--- src/rtl/ifetch_queue_if.sv ---
// ifetch_queue_if: bundle of the fetch-unit signals between the core side
// (redirect/flush/hold, delivered instruction) and the instruction memory
// side (request, response, address decoder).
//
// Handshake rules:
//   - A fetch request transfers on a rising edge where mem_rd & mem_ready.
//   - mem_rd and mem_addr do not depend on mem_ready.
//   - Responses come back one per mem_rvalid cycle, in request order, no
//     earlier than the cycle after acceptance.
//   - An instruction is consumed on an edge where valid & !hold, unless the
//     same cycle carries flush or pc_we.
//
// Modports:
//   slave  - the fetch unit (drives mem_rd/mem_addr and the delivery side)
//   master - the environment (core + memory + decoder)
// dbg_state exposes the fetch FSM state (0 RUN, 1 DRAIN, 2 HALT).
interface ifetch_queue_if #(
    parameter int ADDR_W  = 32,
    parameter int INSTR_W = 32
);
    logic               pc_we;
    logic [ADDR_W-1:0]  pc_next;
    logic               flush;
    logic               hold;
    logic               mem_rd;
    logic [ADDR_W-1:0]  mem_addr;
    logic               mem_ready;
    logic               mem_rvalid;
    logic [INSTR_W-1:0] mem_rdata;
    logic               hit;
    logic [2:0]         did;
    logic [INSTR_W-1:0] instr;
    logic [ADDR_W-1:0]  pc_out;
    logic               valid;
    logic               fault;
    logic [1:0]         dbg_state;

    modport slave (
        input  pc_we, pc_next, flush, hold, mem_ready, mem_rvalid, mem_rdata,
               hit, did,
        output mem_rd, mem_addr, instr, pc_out, valid, fault, dbg_state
    );

    modport master (
        output pc_we, pc_next, flush, hold, mem_ready, mem_rvalid, mem_rdata,
               hit, did,
        input  mem_rd, mem_addr, instr, pc_out, valid, fault, dbg_state
    );
endinterface

--- src/rtl/ifetch_queue.sv ---
// ifetch_queue: instruction-fetch unit with an in-order prefetch queue.
// Issues sequential fetches ahead of the consumer, buffers returned words in
// a DEPTH-entry FIFO and presents the head with valid/fault. Flush/redirect
// empty the queue and turn every in-flight request into one to be dropped.
// A fetch address the decoder does not map to ROM ends fetching with a single
// fault entry after the in-flight responses have been delivered.
//
// Ports:
//   clk  - clock, rising edge
//   rst  - synchronous active-high reset
//   bus  - ifetch_queue_if.slave (redirect/flush/hold, memory request and
//          response, decoder hit/did, delivered instr/pc_out/valid/fault,
//          dbg_state)
module ifetch_queue #(
    parameter int               ADDR_W   = 32,
    parameter int               INSTR_W  = 32,
    parameter int               DEPTH    = 4,
    parameter int               MAX_OUT  = 2,
    parameter logic [ADDR_W-1:0] RESET_PC = '0,
    parameter logic [2:0]       ROM_DID  = 3'd0
) (
    input  logic          clk,
    input  logic          rst,
    ifetch_queue_if.slave bus
);
    typedef enum logic [1:0] {
        ST_RUN   = 2'd0,
        ST_DRAIN = 2'd1,
        ST_HALT  = 2'd2
    } state_e;

    localparam int PTR_W = $clog2(DEPTH);
    // Two spare bits so count+out_cnt and out_cnt+drop_cnt never overflow.
    localparam int CNT_W = $clog2(DEPTH) + 2;
    localparam logic [ADDR_W-1:0] STEP      = ADDR_W'(INSTR_W / 8);
    localparam logic [CNT_W-1:0]  DEPTH_C   = CNT_W'(DEPTH);
    localparam logic [CNT_W-1:0]  MAX_OUT_C = CNT_W'(MAX_OUT);

    state_e             state_q, state_d;
    logic [ADDR_W-1:0]  fpc_q, fpc_d;
    logic [ADDR_W-1:0]  deliver_pc_q, deliver_pc_d;
    logic [ADDR_W-1:0]  push_pc_q, push_pc_d;
    logic [PTR_W-1:0]   rd_ptr_q, rd_ptr_d;
    logic [PTR_W-1:0]   wr_ptr_q, wr_ptr_d;
    logic [CNT_W-1:0]   count_q, count_d;
    logic [CNT_W-1:0]   out_cnt_q, out_cnt_d;
    logic [CNT_W-1:0]   drop_cnt_q, drop_cnt_d;
    logic [INSTR_W-1:0] q_instr_q [DEPTH];
    logic [INSTR_W-1:0] q_instr_d [DEPTH];
    logic [ADDR_W-1:0]  q_pc_q    [DEPTH];
    logic [ADDR_W-1:0]  q_pc_d    [DEPTH];
    logic               q_fault_q [DEPTH];
    logic               q_fault_d [DEPTH];

    logic ok;
    logic redirect;
    logic mem_rd;
    logic accept;
    logic rsp_drop;
    logic rsp_live;
    logic fault_push;
    logic data_push;
    logic valid;
    logic pop;

    // Handshake and bookkeeping strobes.
    always_comb begin
        ok       = bus.hit && (bus.did == ROM_DID);
        redirect = bus.pc_we || bus.flush;
        // Credit check: a queue slot is reserved for every live request, so
        // a returning response always has room.
        mem_rd   = !rst && (state_q == ST_RUN) && ok && !redirect &&
                   ((out_cnt_q + drop_cnt_q) < MAX_OUT_C) &&
                   ((count_q + out_cnt_q) < DEPTH_C);
        accept   = mem_rd && bus.mem_ready;
        // Stale responses are always older than live ones, so they are
        // consumed first.
        rsp_drop = bus.mem_rvalid && (drop_cnt_q != '0);
        rsp_live = bus.mem_rvalid && (drop_cnt_q == '0) && (out_cnt_q != '0);
        data_push  = rsp_live && !redirect;
        fault_push = (state_q == ST_DRAIN) && (out_cnt_q == '0) &&
                     (count_q < DEPTH_C) && !redirect;
        valid    = (count_q != '0);
        pop      = valid && !bus.hold && !redirect;
    end

    // Next-state logic for FSM, PCs, counters and queue storage.
    always_comb begin
        state_d      = state_q;
        fpc_d        = fpc_q;
        deliver_pc_d = deliver_pc_q;
        push_pc_d    = push_pc_q;
        rd_ptr_d     = rd_ptr_q;
        wr_ptr_d     = wr_ptr_q;
        q_instr_d    = q_instr_q;
        q_pc_d       = q_pc_q;
        q_fault_d    = q_fault_q;

        if (accept) begin
            fpc_d = fpc_q + STEP;
        end
        out_cnt_d  = out_cnt_q + CNT_W'(accept) - CNT_W'(rsp_live);
        drop_cnt_d = drop_cnt_q - CNT_W'(rsp_drop);

        if (data_push || fault_push) begin
            q_instr_d[wr_ptr_q] = fault_push ? '0 : bus.mem_rdata;
            q_pc_d[wr_ptr_q]    = fault_push ? fpc_q : push_pc_q;
            q_fault_d[wr_ptr_q] = fault_push;
            wr_ptr_d            = wr_ptr_q + PTR_W'(1);
            push_pc_d           = push_pc_q + STEP;
        end
        if (pop) begin
            rd_ptr_d     = rd_ptr_q + PTR_W'(1);
            deliver_pc_d = deliver_pc_q + STEP;
        end
        count_d = count_q + CNT_W'(data_push || fault_push) - CNT_W'(pop);

        case (state_q)
            ST_RUN:   if (!ok) state_d = ST_DRAIN;
            ST_DRAIN: if (fault_push) state_d = ST_HALT;
            ST_HALT:  state_d = ST_HALT;
            default:  state_d = ST_RUN;
        endcase

        // Redirect wins over everything above. A response arriving in this
        // cycle has already been subtracted from out_cnt_d/drop_cnt_d, so
        // only requests still in flight become drops.
        if (redirect) begin
            state_d    = ST_RUN;
            count_d    = '0;
            rd_ptr_d   = '0;
            wr_ptr_d   = '0;
            drop_cnt_d = drop_cnt_d + out_cnt_d;
            out_cnt_d  = '0;
            if (bus.pc_we) begin
                fpc_d        = bus.pc_next;
                deliver_pc_d = bus.pc_next;
                push_pc_d    = bus.pc_next;
            end else begin
                fpc_d        = deliver_pc_q;
                deliver_pc_d = deliver_pc_q;
                push_pc_d    = deliver_pc_q;
            end
        end
    end

    always_ff @(posedge clk) begin
        if (rst) begin
            state_q      <= ST_RUN;
            fpc_q        <= RESET_PC;
            deliver_pc_q <= RESET_PC;
            push_pc_q    <= RESET_PC;
            rd_ptr_q     <= '0;
            wr_ptr_q     <= '0;
            count_q      <= '0;
            out_cnt_q    <= '0;
            drop_cnt_q   <= '0;
        end else begin
            state_q      <= state_d;
            fpc_q        <= fpc_d;
            deliver_pc_q <= deliver_pc_d;
            push_pc_q    <= push_pc_d;
            rd_ptr_q     <= rd_ptr_d;
            wr_ptr_q     <= wr_ptr_d;
            count_q      <= count_d;
            out_cnt_q    <= out_cnt_d;
            drop_cnt_q   <= drop_cnt_d;
        end
    end

    // Queue storage needs no reset: entries are only visible while counted.
    always_ff @(posedge clk) begin
        q_instr_q <= q_instr_d;
        q_pc_q    <= q_pc_d;
        q_fault_q <= q_fault_d;
    end

    // With the queue empty, pc_out shows the PC that will be delivered next.
    always_comb begin
        bus.mem_rd    = mem_rd;
        bus.mem_addr  = fpc_q;
        bus.valid     = valid;
        bus.instr     = valid ? q_instr_q[rd_ptr_q] : '0;
        bus.pc_out    = valid ? q_pc_q[rd_ptr_q] : deliver_pc_q;
        bus.fault     = valid && q_fault_q[rd_ptr_q];
        bus.dbg_state = state_q;
    end
endmodule

--- src/flat_wrapper.sv ---
// flat-port wrapper written by rule: the top's interface ports become plain ports
module ifetch_queue_flat 
#(
    parameter int               ADDR_W   = 32,
    parameter int               INSTR_W  = 32,
    parameter int               DEPTH    = 4,
    parameter int               MAX_OUT  = 2,
    parameter logic [ADDR_W-1:0] RESET_PC = '0,
    parameter logic [2:0]       ROM_DID  = 3'd0
)
  (clk, rst, bus_pc_we, bus_pc_next, bus_flush, bus_hold, bus_mem_ready, bus_mem_rvalid, bus_mem_rdata, bus_hit, bus_did, bus_mem_rd, bus_mem_addr, bus_instr, bus_pc_out, bus_valid, bus_fault, bus_dbg_state);
  ifetch_queue_if #(.ADDR_W(ADDR_W), .INSTR_W(INSTR_W)) bus_i ();
  input  logic clk;
  input  logic rst;
  input wire logic [$bits(bus_i.pc_we)-1:0] bus_pc_we;
  input wire logic [$bits(bus_i.pc_next)-1:0] bus_pc_next;
  input wire logic [$bits(bus_i.flush)-1:0] bus_flush;
  input wire logic [$bits(bus_i.hold)-1:0] bus_hold;
  input wire logic [$bits(bus_i.mem_ready)-1:0] bus_mem_ready;
  input wire logic [$bits(bus_i.mem_rvalid)-1:0] bus_mem_rvalid;
  input wire logic [$bits(bus_i.mem_rdata)-1:0] bus_mem_rdata;
  input wire logic [$bits(bus_i.hit)-1:0] bus_hit;
  input wire logic [$bits(bus_i.did)-1:0] bus_did;
  output wire logic [$bits(bus_i.mem_rd)-1:0] bus_mem_rd;
  output wire logic [$bits(bus_i.mem_addr)-1:0] bus_mem_addr;
  output wire logic [$bits(bus_i.instr)-1:0] bus_instr;
  output wire logic [$bits(bus_i.pc_out)-1:0] bus_pc_out;
  output wire logic [$bits(bus_i.valid)-1:0] bus_valid;
  output wire logic [$bits(bus_i.fault)-1:0] bus_fault;
  output wire logic [$bits(bus_i.dbg_state)-1:0] bus_dbg_state;
  assign bus_i.pc_we = bus_pc_we;
  assign bus_i.pc_next = bus_pc_next;
  assign bus_i.flush = bus_flush;
  assign bus_i.hold = bus_hold;
  assign bus_i.mem_ready = bus_mem_ready;
  assign bus_i.mem_rvalid = bus_mem_rvalid;
  assign bus_i.mem_rdata = bus_mem_rdata;
  assign bus_i.hit = bus_hit;
  assign bus_i.did = bus_did;
  assign bus_mem_rd = bus_i.mem_rd;
  assign bus_mem_addr = bus_i.mem_addr;
  assign bus_instr = bus_i.instr;
  assign bus_pc_out = bus_i.pc_out;
  assign bus_valid = bus_i.valid;
  assign bus_fault = bus_i.fault;
  assign bus_dbg_state = bus_i.dbg_state;
  ifetch_queue #(.ADDR_W(ADDR_W), .INSTR_W(INSTR_W), .DEPTH(DEPTH), .MAX_OUT(MAX_OUT), .RESET_PC(RESET_PC), .ROM_DID(ROM_DID)) u_core (.clk(clk), .rst(rst), .bus(bus_i));
endmodule
--- config.mk ---
export PLATFORM = asap7
export DESIGN_NAME = ifetch_queue_flat
export DESIGN_NICKNAME = d
export VERILOG_FILES = /design/src/rtl/ifetch_queue_if.sv /design/src/rtl/ifetch_queue.sv /design/src/flat_wrapper.sv
export SDC_FILE = /design/constraint.sdc
export NUM_CORES = 1
export LEC_CHECK = 0
export BUFFER_PORTS_ARGS = -buffer_cell BUFx2_ASAP7_75t_R
export CORE_AREA = 2 2 26.9 27.1
export CORNER = TC
export CTS_CLUSTER_DIAMETER = 10
export CTS_CLUSTER_SIZE = 40
export DETAILED_ROUTE_END_ITERATION = 10
export DIE_AREA = 0 0 28.9 29.1
export HOLD_SLACK_MARGIN = 3.0
export PLACE_DENSITY = 0.7
export SLEW_MARGIN = 5
export SYNTH_ARGS = -nofsm -noshare
export SYNTH_HDL_FRONTEND = slang
export SYNTH_SLANG_ARGS = --single-unit
--- constraint.sdc ---
# times in ps, capacitances in fF
create_clock -name clk -period 990 [get_ports clk]
set_clock_uncertainty 20 [all_clocks]
set_input_delay 247.5 -clock clk [delete_from_list [all_inputs] [get_ports clk]]
set_output_delay 247.5 -clock clk [all_outputs]
set_load 10 [all_outputs]
==> impl_metrics.json, run 1 <==
{
  "cts_root_buf": "BUFx8",
  "grt_pass1_vias": 19060,
  "io_pins": 176,
  "drc": 0,
  "cts_made_buffers": 24,
  "place_inst": 2570,
  "crit_buf_inv": 3,
  "synth.distinct_cells": 37,
  "synth_top_cell_area_share_pct": 36.01,
  "cts-resized-gates": 0,
  "status": "complete, no violations",
  "powerDensity_mw_per_mm2": 3349,
  "fin_setup_tns_ps": 0,
  "finalCritPeriodShare_pct": 76.19,
  "synth_most_common_cell": "NAND2x1",
  "diodes": 0,
  "leakagePower_nw": 314.9,
  "routedWlPerCell_um": 2.735,
  "core_um2": 617.0,
  "overflow": 0,
  "synth-seq-area-share_pct": 36.01,
  "cp_cell_sequence": "AND4x1, INVx2, BUFx3, OA211x2, AOI21x1, BUFx2",
  "synth_top_flop_cell": "DFFHQNx1",
  "clock-sinks": 370,
  "start_kind": "register",
  "drive_gt1_share_pct": 39.02,
  "fmax_ghz": 1.326,
  "maxSlewHeadroom_pct": 14.70,
  "cp.required_ps": 723,
  "dieArea_um2": 841.0,
  "hold_viol_final": 0,
  "yosysTopAreaCell": "DFFHQNx1",
  "max_stage_delay_ps": 87,
  "grt_pass1_wl_um": 10840,
  "ir_worst_vdd_mv": 1.429,
  "start_util_pct": 48.56,
  "grt_max_degree": 131,
  "cts_hold_buffers": 0,
  "htree_levels": 1,
  "wl_um": 7156,
  "stdcell_count": 2616,
  "viasPerCell": 8.355,
  "place.gp.congestion": 0.5851,
  "layout.nets": 2495,
  "dpl.hpwl_um": 4760,
  "die_w_um": 28.90,
  "yosys-top-cells-area": "DFFHQNx1 36%, OA21x2 13%, NAND2x1 12%",
  "clkTransAtPathRegs_ps": 22,
  "dr.pass1.iters": 4,
  "synthTopCellsByCount": "400 x NAND2x1, 372 x OA21x2, 370 x DFFHQNx1",
  "wl_m2_um": 2845,
  "ys_warn_count": 1,
  "drt_iter0_drc": 512,
  "maxCapViolations": 0,
  "final_max_slew_viol_count": 0,
  "slowest_stage": "DFFHQNx1",
  "cts_buffer_depth": 3,
  "clock_latency_ps": 99,
  "rows": 92,
  "drtAntennaViolNets": 0,
  "cp_max_fo": 38,
  "place.port_buffers": 175,
  "syn_inst": 2387,
  "hold_class": "register to register",
  "synth.avg_cell_area_um2": 0.1255,
  "synthesis.nets": 2468,
  "critical_path_arrival_ps": 487,
  "min_period_ps": 754.3,
  "dr_wl_m4_um": 770,
  "cp_top_family": "buffers and inverters",
  "seq_area_um2": 107.9,
  "area_delta_synth_final_pct": 7.173,
  "cts_setup_buffers": 0,
  "vias": 21860,
  "ys_seq_elements": 370,
  "setup_viol": 0,
  "track_usage_pct": 9.823,
  "syn_area_um2": 299.6,
  "die_h_um": 29.10,
  "dr_wl_m3_um": 3391,
  "rsz0062_at_grt": "false",
  "tightest_slew_ps": 273.0,
  "critical_path_class": "register to primary output",
  "cts_tree": "done",
  "synth-async-reset-ratio_pct": 0,
  "end_kind": "primary output",
  "nFillCells": 3074,
  "multi_input_area_um2": 168.7
}
==> final timing paths <==
kind                                     startpoint                   end  slack [ps]  depth (start not counted)
worst max register to register  u_core.out_cnt_q[0]  u_core.drop_cnt_q[3]         307                         18
worst min register to register    u_core.q_pc_q[35]     u_core.q_pc_q[35]          45                          2
worst min-delay path              u_core.q_pc_q[35]     u_core.q_pc_q[35]          45                          2
worst max-delay path              u_core.count_q[3]        bus_pc_out[29]         236                          6
==> cells by family after synthesis <==
logic type      Yosys count  share of synthesized area [%]
fa+ha+maj                 7                         0.4526
compound gates          837                          31.72
flops                   370                          36.01
simple gates            767                          23.13
xor+xnor                 19                          1.017
buf+inv                 387                          7.674
==> power breakdown <==
group | internal, W | switching, W
logic | 0.0000854 | 0.0000761
registers | 0.000481 | 0.0000254
clock network | 0.000197 | 0.000210
total | 0.000763 | 0.000312
==> cell type report <==
class / count / area share [%]
tap: 184 / 1.671
clock inverter: 18 / 1.921
clock buffer: 26 / 2.497
inverter: 182 / 2.493
sequential: 370 / 33.61
multi-input combinational: 1630 / 52.55
timing repair buffer: 206 / 5.258
==> placed cells by master (no fill, tap or decap), drive strengths merged, types with 6 or more instances in the layout <==
master | netlist | routed
AND2 | 101 | 101
AND3 | 19 | 19
AND4 | 8 | 8
AND5 | 9 | 9
AO21 | 134 | 134
AO22 | 7 | 7
AO221 | 15 | 15
AO31 | 6 | 6
AOI21 | 38 | 38
AOI211 | 16 | 16
AOI22 | 27 | 27
AOI221 | 36 | 36
BUF | 205 | 232
CKINVDC | 0 | 15
DFFHQN | 370 | 370
FA | 6 | 6
INV | 182 | 185
NAND2 | 400 | 400
NOR2 | 60 | 60
NOR3 | 8 | 8
OA21 | 372 | 372
OA211 | 142 | 142
OAI21 | 34 | 34
OR2 | 46 | 46
OR3 | 66 | 66
OR4 | 22 | 22
OR5 | 26 | 26
XNOR2 | 17 | 17
==> per-layer routing <==
metal / up-vias / part of all wire [%] / GRT usage [%]
M7: - / 0 / 0
M1: 8243 / - / -
M4: 144 / 11 / 2.718
M5: 2 / 2.1 / 1.301
M2: 12150 / 40 / 24.32
M3: 1313 / 47 / 19.41
M6: 0 / 0 / 0
==> metrics by stage <==
stage	cell area (µm²)	hold slack, ps	util (%)	power [W]	setup slack (ps)
after floorplan	299.6	41.05	-	0.0006609	277.9
after global placement	306.0	43.62	49.60	0.0006813	222.6
after detailed placement	306.0	44.60	49.60	0.0006836	217.1
after CTS	320.2	44.94	51.90	0.001078	225.4
after global routing	321.1	46.36	52.04	0.001099	217.3
final	321.1	44.59	52.04	0.001075	235.7
==> worst register-to-register path, stage by stage, from the launching register on <==
cell and delay, ps:
DFFHQNx1 88, OR2x2 41, MAJx2 28, INVx1 13, FAx1 20, XOR2x2 46
XNOR2x2 39, OR5x1 71, NOR3x1 27, INVx1 26, FAx1 55, INVx1 24
FAx1 20, INVx1 17, FAx1 22, OA211x2 44, AO21x1 25, XNOR2x2 29
AND2x2 19
==> registers in the layout (all words and copies together) (netlist names) <==
name	cells
u_core.q_instr_q	128
u_core.q_pc_q	128
u_core.bus.mem_addr	31
u_core.push_pc_q	31
u_core.deliver_pc_q	30
u_core.count_q	4
u_core.drop_cnt_q	4
u_core.out_cnt_q	4
u_core.q_fault_q	4
u_core.bus.dbg_state	2
u_core.rd_ptr_q	2
u_core.wr_ptr_q	2
(Power assumes the default switching activity.)
==> run 2: changes to the inputs <==
clock period = 720 ps   (was 990 ps; I/O delays follow)
==> run 2 against run 1 <==
Compared with the run above: register-to-register slack worse by 220 ps; final area fell by 0.55%; combinational power up 37%; worst hold slack about the same; wire length decreased by 0.73%; flip-flop and latch count stayed put; non-clock buffer count up 10; cell count increased by 0.11%; critical path type unchanged; clock-buffer cell count decreased by 2; total power rose by 32%; sequential power grew 37%.
==> impl_metrics.json, run 2 (same netlist as run 1, synthesis figures left out) <==
{
  "status": "complete, no violations",
  "dieArea_um2": 841.0,
  "wl_um": 7104,
  "setup_viol": 0,
  "place.port_buffers": 175,
  "die_h_um": 29.10,
  "wl_m2_um": 2802,
  "hold_slack_ps": 44.63,
  "maxSlewHeadroom_pct": 34.63,
  "setup_slack_ps": 53.28,
  "slowest_stage": "DFFHQNx3",
  "max_stage_delay_ps": 88,
  "die_w_um": 28.90,
  "reg_top3": "u_core.q_instr_q: 128 flops, u_core.q_pc_q: 128 flops",
  "maxCapViolations": 0,
  "area_delta_synth_final_pct": 6.584,
  "place.gp.congestion": 0.5973,
  "nFillCells": 3097,
  "dr_wl_m3_um": 3376,
  "vias": 21950,
  "cts_tree": "done",
  "layout_common_cells": "400 x NAND2x1, 372 x OA21x2, 368 x DFFHQNx1, 179 x INVx1, 174 x BUFx2",
  "globalRoutem2Util_pct": 24.05,
  "min_period_ps": 666.7,
  "rsz0062_at_grt": "false",
  "holdPathStages": 2,
  "grt_pass1_vias": 19210,
  "finalCritPeriodShare_pct": 92.60,
  "io_pins": 176,
  "dp_slack_ps": 56.70,
  "viasPerCell": 8.381,
  "cts_made_buffers": 21,
  "fin_setup_tns_ps": 0,
  "cp_cell_sequence": "BUFx6f, AND2x2, AO21x1, OR2x2, OA211x2, AOI21x1, BUFx2",
  "use_m4_pct": 2.466,
  "hold_class": "register to register",
  "reg2reg_depth": 17,
  "start_kind": "register",
  "powerDensity_mw_per_mm2": 4461,
  "place_area_um2": 307.4,
  "tightest_slew_ps": 209.2,
  "drt_iter0_drc": 522,
  "final_common_cell": "NAND2x1",
  "core_um2": 617.0,
  "rows": 92,
  "routedWlPerCell_um": 2.712,
  "m3_usage_pct": 19.25,
  "overflow": 0,
  "start_util_pct": 48.56,
  "hold_viol_final": 0,
  "dr.pass1.iters": 4,
  "fin_area_um2": 319.3,
  "critical_path_class": "register to primary output",
  "cts_hold_buffers": 0,
  "dr_wl_m4_um": 776,
  "grt_max_degree": 129,
  "ir_worst_vdd_mv": 2.370,
  "leakagePower_nw": 314.6,
  "end_kind": "primary output",
  "grt.busiest_layer": "M2",
  "htree_levels": 1,
  "cp_max_fo": 81,
  "clkTransAtPathRegs_ps": 28,
  "drive_gt1_share_pct": 39.10,
  "dpl.hpwl_um": 4834,
  "layout.nets": 2502,
  "clock_latency_ps": 95,
  "drtAntennaViolNets": 0,
  "cts_setup_buffers": 0,
  "cts_buffer_depth": 3,
  "critical_path_arrival_ps": 467,
  "fmax_ghz": 1.500,
  "diodes": 0,
  "drc": 0,
  "final_max_slew_viol_count": 0,
  "cts_root_buf": "BUFx8",
  "clock-sinks": 370,
  "cts-resized-gates": 0,
  "track_usage_pct": 9.687,
  "grt_pass1_wl_um": 10710,
  "cp.required_ps": 520
}
[run 2: changes by cell type in the layout (fill, tap and decap cells not counted), moves of 2 or more]
cell,delta
BUFx10,-3
BUFx16f,-4
BUFx6f,+13
CKINVDCx9p33,-2
INVx13,+2
[run 2: routing by layer]
metal / share of wire, % / up-vias
M4: 11 / 139
M1: - / 8254
M5: 2.1 / 0
M6: 0 / 0
M7: 0 / -
M2: 39 / 12160
M3: 48 / 1400
[run 2: critical path: cells and delay by family, from the launching register on]
family | cells | cell delay, ps
AO/OA/AOI/OAI | 3 | 73
buffers and inverters | 2 | 85
flip-flops | 1 | 88
AND/OR/NAND/NOR | 2 | 75
[run 2: power by group]
part	switching (W)	internal, W
combinational	0.000105	0.000117
sequential	0.0000350	0.000661
clock	0.000265	0.000242
[run 2: area by class of cell]
type                       count  area [µm²]  area share [%]
sequential                   370       107.9           33.80
clock buffer                  24       7.290           2.283
tap                          184       5.365           1.680
multi-input combinational   1630       168.7           52.84
clock inverter                13       4.199           1.315
timing repair buffer         216       17.82           5.579
inverter                     182       8.004           2.507
[run 2: metrics by stage]
step	cells	utilization, %	power [W]
2_1_floorplan	2387	-	0.0009087
3_3_place_gp	2581	49.82	0.0009375
3_5_place_dp	2581	49.82	0.0009406
4_1_cts	2618	51.68	0.001429
5_1_grt	2619	51.75	0.001456
6_report	2619	51.75	0.001425
[run 2: final timing paths]
check / start / end / slack (ps)
min: u_core.q_pc_q[9] / u_core.q_pc_q[9] / 45
min reg2reg: u_core.q_pc_q[9] / u_core.q_pc_q[9] / 45
max reg2reg: u_core.out_cnt_q[1] / u_core.drop_cnt_q[3] / 87
max: u_core.rd_ptr_q[0] / bus_pc_out[4] / 53
==> run 3: changes to the inputs <==
clock period = 785 ps   (was 720 ps; I/O delays follow)
==> run 3 against run 2 <==
Compared with the run above: final area down 0.26%; combinational power fell by 8%; die area is the same; total power fell by 7.8%; via count shrank 1.1%; worst hold slack got worse by 0.085 ps; clock-buffer cell count is 1 higher.
==> impl_metrics.json, run 3 (same netlist as run 1, synthesis figures left out) <==
{
  "rrSetupSlack_ps": 131,
  "finalCritPeriodShare_pct": 90.51,
  "fmax_ghz": 1.407,
  "wl_um": 7038,
  "r2r_start": "u_core.out_cnt_q[0]",
  "vias": 21710,
  "critical_path_arrival_ps": 494,
  "cp.required_ps": 569,
  "clkTransAtPathRegs_ps": 25,
  "holdPathStages": 2,
  "dr.pass1.iters": 4,
  "final_max_slew_viol_count": 0,
  "ir_worst_vdd_mv": 1.904,
  "clock-sinks": 370,
  "grt_pass1_vias": 18860,
  "cts-resized-gates": 0,
  "die_w_um": 28.90,
  "grt_pass1_wl_um": 10570,
  "place.gp.congestion": 0.5918,
  "viasPerCell": 8.319,
  "track_usage_pct": 9.573,
  "diodes": 0,
  "dieArea_um2": 841.0,
  "rows": 92,
  "reg_top3": "u_core.q_instr_q: 128 flops, u_core.q_pc_q: 128 flops",
  "maxSlewHeadroom_pct": 19.99,
  "cts_hold_buffers": 0,
  "reg2reg_depth": 19,
  "cp_max_fo": 125,
  "area_delta_synth_final_pct": 6.302,
  "min_period_ps": 710.5,
  "drt_iter0_drc": 519,
  "drc": 0,
  "clock_latency_ps": 99,
  "rsz0062_at_grt": "false",
  "die_h_um": 29.10,
  "cts_made_buffers": 23,
  "start_util_pct": 48.56,
  "end_kind": "primary output",
  "io_pins": 176,
  "leakagePower_nw": 310.3,
  "critical_path_class": "register to primary output",
  "final_common_cell": "NAND2x1",
  "htree_levels": 1,
  "core_um2": 617.0,
  "cts_buffer_depth": 3,
  "hold_class": "register to register",
  "finalPower_w": 0.001313,
  "status": "complete, no violations",
  "holdPathEnd": "u_core.q_pc_q[116]",
  "powerDensity_mw_per_mm2": 4122,
  "drtAntennaViolNets": 0,
  "rr_endpoint": "u_core.drop_cnt_q[3]",
  "routedWlPerCell_um": 2.697,
  "hold_viol_final": 0,
  "cts_tree": "done",
  "place.port_buffers": 175,
  "min_from": "u_core.q_pc_q[116]",
  "fin_setup_tns_ps": 0,
  "setup_viol": 0,
  "dpl.hpwl_um": 4667,
  "grt_max_degree": 131,
  "start_kind": "register",
  "tightest_slew_ps": 256.0,
  "layout_common_cells": "400 x NAND2x1, 372 x OA21x2, 368 x DFFHQNx1, 179 x INVx1, 174 x BUFx2",
  "drive_gt1_share_pct": 38.87,
  "cts_setup_buffers": 0,
  "cts_root_buf": "BUFx8",
  "layout.nets": 2491,
  "overflow": 0,
  "maxCapViolations": 0
}
==> run 3: through the flow <==
| step | utilization, % | instances | hold WS, ps | worst slack, ps | instance area [µm²] |
|---|---|---|---|---|---|
| 5_1_grt | 51.62 | 2610 | 46.07 | 51.51 | 318.5 |
| 3_3_place_gp | 49.62 | 2569 | 43.94 | 104.2 | 306.2 |
| 2_1_floorplan | - | 2387 | 41.05 | 124.1 | 299.6 |
| 4_1_cts | 51.62 | 2610 | 44.79 | 75.35 | 318.5 |
| 3_5_place_dp | 49.62 | 2569 | 44.66 | 101.9 | 306.2 |
| 6_report | 51.62 | 2610 | 44.55 | 74.49 | 318.5 |
==> run 3: layer usage <==
layer  wire length, µm  GRT usage (%)  vias to the layer above  part of all wire, %
M5                 188          1.575                        2                  2.7
M6                   3              0                        0                0.043
M3                3271          18.63                     1322                   46
M4                 763          2.571                      163                   11
M7                   0              0                        -                    0
M2                2812          23.85                    11990                   40
M1                   -              -                     8232                    -
==> run 3: how the worst max path moves through the flow <==
stage	slack, ps	start	cells past startpoint	end
6_report	74	u_core.rd_ptr_q[0]	7	bus_pc_out[9]
5_1_grt	52	u_core.rd_ptr_q[0]	7	bus_pc_out[9]
4_1_cts	75	u_core.rd_ptr_q[0]	7	bus_pc_out[26]
3_5_place_dp	102	bus_hit	15	u_core.drop_cnt_q[3]
3_3_place_gp	104	bus_hit	15	u_core.drop_cnt_q[3]
2_1_floorplan	124	bus_flush	16	u_core.drop_cnt_q[3]
==> run 3: worst max-delay path, cell delays in order, from the launching register on <==
cell	delay [ps]
DFFHQNx3	103
BUFx6f	64
AND2x2	52
AO21x1	23
OR2x2	23
OA211x2	38
AOI21x1	17
BUFx2	45
==> run 3: cell type report <==
cell class / count / area, µm²
Clock buffer: 25 / 7.348
Fill cell: 3028 / 298.5
Timing Repair Buffer: 203 / 16.15
Inverter: 182 / 8.004
Tap cell: 184 / 5.365
Multi-Input combinational cell: 1630 / 168.7
Clock inverter: 16 / 4.957
Sequential cell: 370 / 107.9
==> run 3: where the power goes <==
group	total, W	switching [W]	internal [W]
registers	0.000639	0.0000320	0.000607
logic	0.000204	0.0000961	0.000107
clock network	0.000470	0.000248	0.000222
total	0.00131	0.000376	0.000937
